<file path="config.mk">
export PLATFORM = ihp-sg13g2
export DESIGN_NAME = operand_collector
export DESIGN_NICKNAME = d
export VERILOG_FILES = /design/src/rtl/cpu_pkg.sv /design/src/rtl/operand_slot_bank.sv /design/src/rtl/operand_collector.sv
export SDC_FILE = /design/constraint.sdc
export NUM_CORES = 1
export LEC_CHECK = 0
export BUFFER_PORTS_ARGS = -buffer_cell sg13g2_buf_2
export CAP_MARGIN = 0
export CORE_AREA = 18 18 81 84
export DETAILED_ROUTE_END_ITERATION = 10
export DIE_AREA = 0 0 99 102
export MAX_ROUTING_LAYER = Metal4
export PLACE_DENSITY = 0.74
export RECOVER_POWER = 25
export SETUP_SLACK_MARGIN = 0.3
export SLEW_MARGIN = 40
export SYNTH_ARGS = -nofsm -noshare
export SYNTH_HDL_FRONTEND = slang
export SYNTH_SLANG_ARGS = --single-unit
</file>
<file path="constraint.sdc">
create_clock -name clk -period 2.2 [get_ports clk]
set_input_delay 0.44 -clock clk [delete_from_list [all_inputs] [get_ports clk]]
set_output_delay 0.44 -clock clk [all_outputs]
set_load 0.02 [all_outputs]
</file>
<file path="src/rtl/cpu_pkg.sv">
// Shared decode definitions for the CPU datapath: opcode operand-count
// ranges, the decode function and the operand collector state encoding.
package cpu_pkg;

    localparam logic [4:0] OPC2_LO   = 5'b00100;
    localparam logic [4:0] OPC2_HI   = 5'b01100;
    localparam logic [4:0] OPC1_LO   = 5'b01101;
    localparam logic [4:0] OPC1_HI   = 5'b10011;
    localparam logic [4:0] OPC1_EXCL = 5'b01110;
    localparam logic [4:0] OPC3_LO   = 5'b10100;
    localparam logic [4:0] OPC3_HI   = 5'b10111;

    typedef enum logic [1:0] {IDLE, COLLECT, HOLD} oc_state_e;

    function automatic logic [2:0] op_count(input logic [4:0] opc);
        logic [2:0] cnt;
        cnt = 3'd0;
        if (opc >= OPC2_LO && opc <= OPC2_HI)
            cnt = 3'd2;
        else if (opc >= OPC1_LO && opc <= OPC1_HI && opc != OPC1_EXCL)
            cnt = 3'd1;
        else if (opc >= OPC3_LO && opc <= OPC3_HI)
            cnt = 3'd3;
        return cnt;
    endfunction

endpackage

</file>
<file path="src/rtl/operand_slot_bank.sv">
// MAX_OPS x DATA_W operand registers; clear wins over write so a new
// command or flush always starts from an all-zero bundle.
module operand_slot_bank #(
    parameter int DATA_W  = 8,
    parameter int MAX_OPS = 2,
    parameter int IDX_W   = 1
) (
    input  logic                      clk,
    input  logic                      rstn,
    input  logic                      clr_i,
    input  logic                      we_i,
    input  logic [IDX_W-1:0]          widx_i,
    input  logic [DATA_W-1:0]         din_i,
    output logic [MAX_OPS*DATA_W-1:0] ops_o
);

    logic [MAX_OPS-1:0][DATA_W-1:0] slot_q;

    for (genvar k = 0; k < MAX_OPS; k++) begin : g_slot
        always_ff @(posedge clk or negedge rstn) begin
            if (!rstn)
                slot_q[k] <= '0;
            else if (clr_i)
                slot_q[k] <= '0;
            else if (we_i && widx_i == IDX_W'(k))
                slot_q[k] <= din_i;
        end
    end

    assign ops_o = slot_q;

endmodule

</file>
<file path="src/rtl/operand_collector.sv">
// Operand-gathering stage: decodes the operand count of a command, collects
// that many words from the data bus and presents them as one bundle.
module operand_collector
    import cpu_pkg::*;
#(
    parameter int DATA_W  = 8,
    parameter int MAX_OPS = 2,
    parameter int OPC_W   = 5
) (
    input  logic                      clk,
    input  logic                      rstn,
    input  logic                      cmd_valid,
    output logic                      cmd_ready,
    input  logic [OPC_W-1:0]          opcode,
    input  logic                      din_valid,
    output logic                      din_ready,
    input  logic [DATA_W-1:0]         din,
    input  logic                      flush,
    output logic [MAX_OPS*DATA_W-1:0] ops_out,
    output logic [2:0]                nops_out,
    output logic                      ops_valid,
    input  logic                      ops_ready,
    output logic                      busy
);

    localparam int IDX_W = (MAX_OPS > 1) ? $clog2(MAX_OPS) : 1;

    oc_state_e        state_q, state_d;
    logic [2:0]       n_q, n_d;
    logic [IDX_W-1:0] idx_q, idx_d;

    logic [2:0] cnt_raw, n_eff;
    logic       start, din_fire, last;

    assign cnt_raw  = op_count(5'(opcode));
    assign n_eff    = (cnt_raw > 3'(MAX_OPS)) ? 3'(MAX_OPS) : cnt_raw;
    // Zero-operand commands are consumed by the handshake but never start.
    assign start    = cmd_valid & cmd_ready & ~flush & (n_eff != 3'd0);
    assign din_fire = din_valid & din_ready & ~flush;
    assign last     = din_fire & (idx_q == IDX_W'(n_q - 3'd1));

    always_ff @(posedge clk or negedge rstn) begin
        if (!rstn) state_q <= IDLE;
        else       state_q <= state_d;
    end

    always_comb begin
        state_d = state_q;
        case (state_q)
            IDLE:    if (start) state_d = COLLECT;
            COLLECT: if (last)  state_d = HOLD;
            HOLD:    if (ops_ready) state_d = start ? COLLECT : IDLE;
            default: state_d = IDLE;
        endcase
        if (flush) state_d = IDLE;
    end

    always_comb begin
        cmd_ready = 1'b0;
        din_ready = 1'b0;
        ops_valid = 1'b0;
        busy      = 1'b1;
        nops_out  = 3'd0;
        case (state_q)
            IDLE: begin
                cmd_ready = 1'b1;
                busy      = 1'b0;
            end
            COLLECT: din_ready = 1'b1;
            HOLD: begin
                ops_valid = 1'b1;
                cmd_ready = ops_ready;
                nops_out  = n_q;
            end
            default: busy = 1'b0;
        endcase
    end

    always_comb begin
        n_d   = n_q;
        idx_d = idx_q;
        if (flush) begin
            n_d   = 3'd0;
            idx_d = '0;
        end else if (start) begin
            n_d   = n_eff;
            idx_d = '0;
        end else if (din_fire) begin
            idx_d = idx_q + IDX_W'(1);
        end
    end

    always_ff @(posedge clk or negedge rstn) begin
        if (!rstn) begin
            n_q   <= 3'd0;
            idx_q <= '0;
        end else begin
            n_q   <= n_d;
            idx_q <= idx_d;
        end
    end

    operand_slot_bank #(
        .DATA_W  (DATA_W),
        .MAX_OPS (MAX_OPS),
        .IDX_W   (IDX_W)
    ) u_bank (
        .clk    (clk),
        .rstn   (rstn),
        .clr_i  (flush | start),
        .we_i   (din_fire),
        .widx_i (idx_q),
        .din_i  (din),
        .ops_o  (ops_out)
    );

endmodule
</file>
* After elaboration in Yosys (flattened, before gate mapping)
Index checks and enable logic that the tools add are counted.
** Storage, ports and cells
- Bits in registers :: 22
- Latch bits :: 0
- RAM bits :: 0
- Memory bits (read-only) :: 0
- Input port bits :: 19
- Logic and storage cells :: 68
- Memories kept :: 0
** Cells by class
- Add/subtract/negate cells :: 2
- $mul :: 0
- Div/mod/pow operators :: 0
- Order comparisons :: 7
- Eq/ne operators :: 7
- Shifts and indexed selects :: 0
- Muxes and demuxes :: 24
- Bitwise operators :: 9
- Reduce and logical (&&, ||, !) cells :: 14
** Operators by type and width (number)
- $mux W8 :: 4
- $mux W3 :: 5
- $mux W2 :: 6
- $le A5 B5 Y1 const B :: 2
- $ne A3 B3 Y1 const B :: 3
- $mux W1 :: 7
- $and A1 B1 Y1 :: 6
- $logic_and A1 B1 Y1 :: 6
- $pmux W2 S3 :: 1
- $reduce_bool A2 Y1 :: 3
- $reduce_bool A3 Y1 :: 2
- $ge A5 B3 Y1 const B :: 1
- $ge A5 B4 Y1 const B :: 1
- $ge A5 B5 Y1 const B :: 1
- $le A5 B4 Y1 const B :: 1
- $ne A5 B4 Y1 const B :: 1
- $gt A3 B2 Y1 const B :: 1
- $reduce_and A3 Y1 :: 1
- $eq A2 B1 Y1 const B :: 1
- $eq A2 B2 Y1 const B :: 1
- $logic_not A2 Y1 :: 1
- $not A1 Y1 :: 2
- $pmux W1 S2 :: 1
- $reduce_or A2 Y1 :: 1
- 4 further kinds :: 4

* Depth between registers and ports, before layout
Gate-level depths: netlist (run 1).
- Depth after elaboration :: 13
- Mapped depth :: 5
- Gate-level depth less buffers :: 4

* Hierarchy
From an unflattened synthesis (run 1), not the netlist that was laid out.
** Second synthesis, totals
- Cell total of the unflattened synthesis :: 108
- Area, all modules :: 2039.3 sq um
** By module, submodules not included
- operand_slot_bank :: times used 1, cells each 62, area an instance 1415.2 sq um, seq. area each 783.8 sq um
- operand_collector :: times used 1, cells each 46, area an instance 624.1 sq um, seq. area each 244.9 sq um

* Least setup slack after synthesis (run 1)
Ideal clock, no wire load.
- Path kind :: input to register
- Start point :: in din_valid
- End point :: reg u_bank.slot_q, in the netlist u_bank.ops_o[10]
- Library setup time :: 117 ps
- Arrival time :: 1068 ps
- Required time :: 2083 ps
- Setup slack :: 1015 ps
- Stages :: 4
- Buffers on the path :: 0
- Path through :: nand3b_1 > nor2_2 > mux2_1 > and2_1
** Between the ends
- Longest elaborated chain between the ends :: 4
** Ends and longest elaborated chain
- start, declared :: line operand_collector.sv:15 : input logic din_valid,
- $and A1 B1 Y1 (2 in a row) :: line operand_collector.sv:39 : assign din_fire = din_valid & din_ready & ~flush;
- $logic_and A1 B1 Y1 :: line operand_slot_bank.sv:25 : else if (we_i && widx_i == IDX_W'(k))
- $reduce_bool A2 Y1 (no source line)
- end signal, assigned by index :: line operand_slot_bank.sv:26 : slot_q[k] <= din_i;
- end, declared :: line operand_slot_bank.sv:17 : logic [MAX_OPS-1:0][DATA_W-1:0] slot_q;
Every way passes these cells.
A chain may end at the register's enable or synchronous reset.

* Worst setup path in the final report (run 1)
- Start point :: in ops_ready
- End point :: reg u_bank.slot_q, in the netlist u_bank.ops_o[14]
** Between the ends
- Longest elaborated chain between the ends :: 6
- Elaborated cells on any way between the ends :: 7
** Ends and longest elaborated chain
- start, declared :: line operand_collector.sv:22 : input logic ops_ready,
- $pmux W1 S2 * :: line operand_collector.sv:64 : case (state_q)
- $and A1 B1 Y1 * (3 in a row) :: line operand_collector.sv:38 : assign start = cmd_valid & cmd_ready & ~flush & (n_eff != 3'd0);
- $or A1 B1 Y1 * :: line operand_collector.sv:110 : .clr_i (flush | start),
- $mux W8 / $reduce_bool A2 Y1 (equally long branches)
Every way passes the cells marked *; elsewhere a longest branch is shown, timed or not.

==> results of run 1 <==
==> worst max path at each step <==
stage,startpoint,endpoint,cells past startpoint
floorplan,din_valid,u_bank.ops_o[10]$_DFFE_PN0P_,4
global placement,din_valid,u_bank.ops_o[1]$_DFFE_PN0P_,5
detailed placement,din_valid,u_bank.ops_o[10]$_DFFE_PN0P_,5
CTS,state_q[1]$_DFFE_PN0P_,nops_out[0],3
global route,state_q[1]$_DFFE_PN0P_,nops_out[0],3
finish,ops_ready,u_bank.ops_o[14]$_DFFE_PN0P_,6
==> cell usage after synthesis <==
cell type	number	area [µm²]
a21oi_2	1	14.5
inv_1	5	27.2
o21ai_1	1	9.07
nor3_1	2	18.1
a21o_1	2	25.4
tielo	1	7.26
buf_1	1	7.26
a21oi_1	3	27.2
nand3b_1	2	25.4
nor2_2	2	21.8
and2_1	19	172
nor2b_1	4	36.3
xor2_1	1	14.5
mux2_1	16	290
nor2_1	2	14.5
or2_1	1	9.07
a22oi_1	2	21.7
nand2_1	2	14.5
xnor2_1	1	14.5
nor4_2	1	21.8
dfrbpq_1	21	1030
nand2b_1	1	9.07
buf_4	1	14.5
nand3_1	1	9.07
==> cell usage in the layout, fill, tap and decap left out, types with 3 or more instances in the layout <==
cell	Yosys	routed
mux2_1	16	16
a21oi_1	3	3
nor2b_1	4	4
inv_1	5	8
buf_2	0	44
dfrbpq_1	21	21
buf_1	1	5
and2_1	19	19
==> power by group through the flow <==
stage / Sequential [W] / Combinational (W) / Clock (W)
5_1_grt: 0.000529 / 0.0000767 / 0.000152
4_1_cts: 0.000530 / 0.0000712 / 0.000134
2_1_floorplan: 0.000542 / 0.0000374 / 0
6_report: 0.000530 / 0.0000698 / 0.000134
3_3_place_gp: 0.000540 / 0.0000699 / 0
3_5_place_dp: 0.000540 / 0.0000710 / 0
==> worst min-delay path, stage by stage (launching register included) <==
cell and delay (ns):
dfrbpq_1 0.21, a21oi_1 0.05, nor3_1 0.04
==> state kept, by name (all words and copies together) (netlist names) <==
name,cells
n_q,2
state_q,2
idx_q,1
u_bank.ops_o,16
==> per-stage QoR <==
stage | hold WS, ns | utilization
finish | 0.332 | 0.567
global route | 0.343 | 0.567
CTS | 0.331 | 0.570
detailed placement | 0.310 | 0.555
global placement | 0.316 | 0.555
floorplan | 0.288 | -
==> per-layer routing <==
layer   track usage  vias up  part of all wire
Metal3       0.0892        2              0.51
Metal2        0.113      351              0.48
Metal1            -      427                 -
Metal5            -        -                 0
Metal4            0        0            0.0014
==> area by class of cell <==
type                            count  area [µm²]
Fill cell                         222        1740
Sequential cell                    21        1030
Multi-Input combinational cell     64         758
Timing Repair Buffer               44         390
Clock buffer                        5        45.4
Inverter                            5        27.2
Clock inverter                      3        16.3
Tie cell                            1        7.26
==> logic make-up after synthesis <==
logic type / share of synthesized area
compound gates: 0.0528
xor+xnor: 0.0157
buf+inv: 0.0264
flops: 0.555
mux: 0.157
other cells: 0.00391
simple gates: 0.190
==> out/qor.yml, run 1 <==
powerDensity_mw_per_mm2: 323
grt_pass1_vias: 877
antenna_found_initial: 0
vias: 780
fin_tns_setup_ns: 0
track_usage: 0.0693
r2r_start: "state_q[1]$_DFFE_PN0P_"
cp.buffers_inverters: 2
antennaDiodeCount: 0
p_clk_frac: 0.182
cell_internal_pwr_w: 0.000607
hold_path.class: "flip-flop to flip-flop"
crit_family: "simple AND/OR/NAND/NOR gates"
slew_viol_final: 0
whs_endpoint: "n_q[0]$_DFFE_PN0P_"
yosysWarnings: 1
nWellTaps: 0
synth-seq-cells: 21
max_freq_mhz: 768
p_leak_nw: 120
drc: 0
crit_fanout: 7
syn_area_per_cell_um2: 19.9
drtPass1Iterations: 4
area_growth_pct: 22.6
clk_pin_slew_worst_paths_ns: 0.07
tightest_slew_ns: 0.436
worstRegToRegCells: 5
rsz0062_at_grt: "false"
arrival_ns: 1.39
clockRootBuffer: "buf_2"
postCtsSetupBuffers: 0
cts_resized: 0
syn-cell-area_mm2: 0.00185
dpl.hpwl_um: 2710
grt_pass1_wl_um: 5500
die_w_um: 99
clk_path_buf_depth: 2
portBuffers: 40
cpMaxStageDelayCell: "nor4_1"
die_h_um: 102
worst_slack_ns: 0.898
end_kind: "flip-flop"
grt_max_degree: 9
placedInstanceArea_mm2: 0.00222
startpoint_type: "primary input"
grt-ovfl-total: 0
hold_viol_final: 0
io-pin-count: 42
layout.nets: 161
gp_congestion: 0.704
synth_cell_type_count: 24
crit_chain: "buf_2 -> nor2b_1 -> nor4_1 -> a21oi_2 -> buf_1 -> and2_1"
wl_metal4_um: 5
core_region_area_mm2: 0.00401
final_layout_size_suffix_gt1_frac: 0.329
cts_hold_buf: 0
syn-num-nets: 112
cts_tree: "done"
cap_violations: 0
p_comb_frac: 0.095
fin_crit_sh: 0.592
ir_drop_mv: 1.99
min_from: "n_q[0]$_DFFE_PN0P_"
fin_area_mm2: 0.00227
clk_latency_ns: 0.20
finalClockSkew_ns: 0.00696
syn_inst: 93
power_frac_seq: 0.723
final-setup-viol-count: 0
drv_fanout: 0
first_iter_violations: 37
die_area_mm2: 0.0101
min_period_ns: 1.30
critical_path_class: "primary input to flip-flop"
viasPerCell: 5.45
finalNonFillerCells: 143
rrSetupSlack_ns: 0.94
worstHoldPathCells: 2
maxSlewHeadroom: 0.826
drt-total-wl_um: 3490
p_switching_w: 0.000126
wl_per_cell_um: 24.4
wl_metal2_um: 1690
switching_share: 0.172
slowest_delay_ns: 0.37
place_ws_ns: 0.823
r2r-end: "u_bank.ops_o[14]$_DFFE_PN0P_"
numCtsBuffers: 5
critical_path_required_ns: 2.29
start_util: 0.462
cts_sinks: 21
h-tree-depth: 2
num_rows: 17
wl_metal3_um: 1800
drtAntennaViolNets: 0
place_inst: 135
status: "finished, final reports clean"
synth-seq-area-share: 0.555
power_w: 0.000733
Note: power is estimated with default switching activity, not from simulation.
==> run 2, diff against run 1 <==
==> constraint.sdc (replaced) <==
create_clock -name clk -period 1.25 [get_ports clk]
set_input_delay 0.25 -clock clk [delete_from_list [all_inputs] [get_ports clk]]
set_output_delay 0.25 -clock clk [all_outputs]
set_load 0.02 [all_outputs]
==> out/qor.yml, run 2 (same netlist as run 1, synthesis figures left out) <==
clk_latency_ns: 0.19
hold_viol_final: 0
cts_sinks: 21
drtPass1Iterations: 4
cp.buffers_inverters: 2
portBuffers: 40
p_leak_nw: 109
rrSetupSlack_ns: 0.20
max_freq_mhz: 951
ir_drop_mv: 4.02
crit_chain: "buf_2 -> nor2b_2 -> nor4_2 -> buf_2 -> nor2b_2 -> a21o_1"
startpoint_type: "flip-flop"
finalNonFillerCells: 159
largest_register_ffs: 16
maxSlewHeadroom: 0.912
fin_crit_sh: 0.841
dpl.hpwl_um: 3010
antenna_found_initial: 0
final_layout_size_suffix_gt1_frac: 0.421
cap_violations: 0
first_iter_violations: 31
clk_pin_slew_worst_paths_ns: 0.06
area_growth_pct: 36.8
num_rows: 17
grt-ovfl-total: 0
wl_metal3_um: 1620
whs_endpoint: "state_q[1]$_DFFE_PN0P_"
die_h_um: 102
tightest_slew_ns: 0.221
drc: 0
finalClockSkew_ns: 0.00558
track_usage: 0.0749
drv_fanout: 0
worstRegToRegCells: 6
drt-total-wl_um: 3780
cts_tree: "done"
final-setup-viol-count: 0
wl_per_cell_um: 23.8
grt_max_degree: 9
h-tree-depth: 2
grt_pass1_wl_um: 5910
slew_viol_final: 0
worstHoldPathCells: 2
wl_metal4_um: 36
end_kind: "flip-flop"
antennaDiodeCount: 0
core_region_area_mm2: 0.00401
status: "finished, final reports clean"
place_inst: 141
drtAntennaViolNets: 0
arrival_ns: 1.13
crit_family: "simple AND/OR/NAND/NOR gates"
final_common_cell: "buf_2"
powerDensity_mw_per_mm2: 522
clk_path_buf_depth: 2
viasPerCell: 5.12
r2r_start: "state_q[1]$_DFFE_PN0P_"
critical_path_required_ns: 1.33
utilization: 0.633
wl_metal2_um: 2130
die_area_mm2: 0.0101
min_from: "flush"
r2r-end: "n_q[1]$_DFFE_PN0P_"
critical_path_class: "flip-flop to flip-flop"
grt_pass1_vias: 883
cpMaxStageDelayCell: "dfrbpq_2"
crit_fanout: 4
min_period_ns: 1.05
nWellTaps: 0
rsz0062_at_grt: "true"
io-pin-count: 42
numCtsBuffers: 5
layout.nets: 177
final_cell_mix: "buf_2, and2_1, dfrbpq_1, mux2_1, buf_1"
die_w_um: 99
gp_congestion: 0.656
hold_path.class: "primary input to flip-flop"
maxUsedRoutingLayer: "Metal4"
start_util: 0.462
cts_hold_buf: 0
fin_tns_setup_ns: 0
slowest_delay_ns: 0.21
vias: 814
clockRootBuffer: "buf_2"
crit_cells: 6
==> run 2: cell count changes in the layout (fill, tap and decap cells not counted), moves of 2 or more <==
cell and delta:
buf_4 +2, buf_1 +6, buf_2 +3, dfrbpq_1 -2, nor2b_2 +4, nor2b_1 -4
dfrbpq_2 +2, buf_8 +5
==> run 2: how the worst max path moves through the flow <==
stage	start	to	slack, ns
floorplan	din_valid	u_bank.ops_o[10]$_DFFE_PN0P_	0.25
global placement	din_valid	u_bank.ops_o[1]$_DFFE_PN0P_	0.18
detailed placement	din_valid	u_bank.ops_o[7]$_DFFE_PN0P_	0.15
CTS	state_q[1]$_DFFE_PN0P_	nops_out[0]	0.22
global route	state_q[1]$_DFFE_PN0P_	n_q[1]$_DFFE_PN0P_	0.15
finish	state_q[1]$_DFFE_PN0P_	n_q[1]$_DFFE_PN0P_	0.20
==> run 2: area by class of cell <==
type,instances,area (µm²)
clock buffers,5,45.4
clock inverters,3,16.3
fillers,208,1470
inverters,5,27.2
multi-input cells,64,800
flip-flops and latches,21,1030
tie cells,1,7.26
repair buffers,60,608
==> run 2: routing by layer <==
layer | vias up | track usage
Metal4 | 0 | 0
Metal1 | 458 | -
Metal3 | 8 | 0.0795
Metal5 | - | -
Metal2 | 348 | 0.144
==> run 2: timing repair <==
item                       CTS  global route
pin swaps                    3             5
setup endpoints to repair   23            25
gates resized for setup     10            14
setup buffers                4             6
==> run 2: worst register-to-register path, stage delays in order, from the launching register on <==
cell and delay, ns:
dfrbpq_2 0.21, buf_2 0.08, nor2b_2 0.09, nor4_2 0.17
buf_2 0.15, nor2b_2 0.13, a21o_1 0.11
==> run 2: metrics by stage <==
stage / setup slack [ns] / power (W) / hold WS, ns / cell area, µm²
2_1_floorplan: 0.255 / 0.00102 / 0.288 / 1850
3_3_place_gp: 0.182 / 0.00108 / 0.312 / 2270
3_5_place_dp: 0.153 / 0.00108 / 0.321 / 2270
4_1_cts: 0.216 / 0.00131 / 0.198 / 2410
5_1_grt: 0.153 / 0.00137 / 0.202 / 2540
6_report: 0.199 / 0.00132 / 0.217 / 2540
==> run 2: report_power, final <==
part	total, W	switching, W	internal (W)
registers	0.000935	0.00000915	0.000926
logic	0.000162	0.0000758	0.0000864
clock network	0.000227	0.000140	0.0000870
==> run 3, diff against run 2 <==
--- a/config.mk
+++ b/config.mk
@@ -7,11 +7,10 @@
 export LEC_CHECK = 0
 export BUFFER_PORTS_ARGS = -buffer_cell sg13g2_buf_2
 export CAP_MARGIN = 0
-export CORE_AREA = 18 18 81 84
+export CORE_UTILIZATION = 44
 export DETAILED_ROUTE_END_ITERATION = 10
-export DIE_AREA = 0 0 99 102
 export MAX_ROUTING_LAYER = Metal4
-export PLACE_DENSITY = 0.74
+export PLACE_DENSITY = 0.72
 export RECOVER_POWER = 25
 export SETUP_SLACK_MARGIN = 0.3
 export SLEW_MARGIN = 40
==> constraint.sdc (replaced) <==
create_clock -name clk -period 0.95 [get_ports clk]
set_input_delay 0.19 -clock clk [delete_from_list [all_inputs] [get_ports clk]]
set_output_delay 0.19 -clock clk [all_outputs]
set_load 0.02 [all_outputs]
==> out/qor.yml, run 3 (same netlist as run 1, synthesis figures left out) <==
final_common_cell: "buf_2"
wl_per_cell_um: 24.8
fin_crit_sh: 1.04
tightest_slew_ns: 0.229
switching_share: 0.182
startpoint_type: "flip-flop"
clk_pin_slew_worst_paths_ns: 0.07
drv_fanout: 0
p_clk_frac: 0.177
grt-ovfl-total: 0
viasPerCell: 5.26
track_usage: 0.0901
num_rows: 16
portBuffers: 40
final-setup-viol-count: 23
drtPass1Iterations: 4
p_comb_frac: 0.137
core_region_area_mm2: 0.00389
drt-total-wl_um: 4520
fin_tns_setup_ns: -0.536
powerDensity_mw_per_mm2: 603
final_layout_size_suffix_gt1_frac: 0.484
antennaDiodeCount: 0
final_cell_mix: "buf_2, buf_1, buf_8, and2_1, dfrbpq_2"
status: "finished with violations"
dpl.hpwl_um: 3110
multi_input_area_um2: 798
min_period_ns: 0.993
largest_register_ffs: 16
rsz0062_at_grt: "true"
cts_sinks: 21
place_inst: 150
cell_internal_pwr_w: 0.00147
place_ws_ns: -0.0824
start_util: 0.477
seq_area_mm2: 0.00106
grt_max_degree: 9
vias: 957
hold_viol_final: 0
grt_pass1_vias: 986
h-tree-depth: 2
die_h_um: 99.9
first_iter_violations: 64
io-pin-count: 42
clk_path_buf_depth: 2
numCtsBuffers: 5
clk_latency_ns: 0.20
worst_slack_ns: -0.0426
p_switching_w: 0.000328
arrival_ns: 1.09
finalNonFillerCells: 182
power_frac_seq: 0.686
p_leak_nw: 89.9
nWellTaps: 0
die_w_um: 99.9
end_kind: "flip-flop"
ir_drop_mv: 7.66
finalClockSkew_ns: 0.00274
critical_path_class: "flip-flop to flip-flop"
clockRootBuffer: "buf_2"
slew_viol_final: 0
crit_fanout: 4
max_freq_mhz: 1010
drtAntennaViolNets: 0
maxSlewHeadroom: 0.909
cts_tree: "done"
hold_path.class: "primary input to flip-flop"
critical_path_required_ns: 1.04
violations: "negative setup slack"
area_growth_pct: 61.1
grt_pass1_wl_um: 6650
layout.nets: 200
drc: 0
cap_violations: 0
n_fill_cell: 154
die_area_mm2: 0.00998
antenna_found_initial: 0
gp_congestion: 0.603
## run 3: timing repair
action                     CTS  global route
gates resized for setup     39            10
hold buffers                 0             0
setup buffers               19             5
setup endpoints to repair   43            43
pin swaps                    7            13
## run 3: power by group through the flow
stage	Combinational (W)	Clock (W)	Sequential [W]
global route	0.000263	0.000366	0.00123
finish	0.000247	0.000319	0.00124
global placement	0.000185	0	0.00125
floorplan	0.0000870	0	0.00126
detailed placement	0.000188	0	0.00125
CTS	0.000221	0.000321	0.00123
## run 3: path summary, 6_finish.rpt
check	from	end	slack (ns)	cells past startpoint
setup / recovery	state_q[0]$_DFFE_PN0P_	n_q[1]$_DFFE_PN0P_	-0.04	6
hold / removal	flush	state_q[1]$_DFFE_PN0P_	0.14	2
setup reg to reg	state_q[0]$_DFFE_PN0P_	n_q[1]$_DFFE_PN0P_	-0.04	6
hold reg to reg	n_q[0]$_DFFE_PN0P_	n_q[0]$_DFFE_PN0P_	0.33	2
max in group asynchronous	rstn	u_bank.ops_o[13]$_DFFE_PN0P_	0.36	2
min in group asynchronous	rstn	u_bank.ops_o[1]$_DFFE_PN0P_	0.29	1
## run 3: final cells by class
type,count,share of cell area
Tie cell,1,0.00243
Sequential cell,21,0.355
Clock inverter,3,0.00547
Multi-Input combinational cell,64,0.267
Timing Repair Buffer,83,0.346
Clock buffer,5,0.0152
Inverter,5,0.00911
## run 3: through the flow
step                      area (µm²)  power (W)  utilization  hold slack (ns)
after floorplan                 1860    0.00134            -            0.243
after global placement          2390    0.00144        0.613            0.315
after detailed placement        2390    0.00144        0.613            0.317
after CTS                       2890    0.00178        0.742            0.141
after global routing            2990    0.00186        0.768            0.123
final                           2990    0.00180        0.768            0.143
## run 3: per-layer routing
| metal | global-route usage | vias up | share of wire | routed length [µm] |
|---|---|---|---|---|
| Metal4 | 0 | 0 | 0.023 | 106 |
| Metal1 | - | 502 | - | - |
| Metal5 | - | - | 0 | 0 |
| Metal3 | 0.0886 | 27 | 0.37 | 1690 |
| Metal2 | 0.182 | 428 | 0.60 | 2720 |
## run 3: worst max-delay path, stage by stage (launching register included)
cell and delay (ns):
dfrbpq_2 0.21, buf_1 0.07, buf_2 0.07, nor4_2 0.17, buf_2 0.13, nor2b_2 0.12, a21o_1 0.11
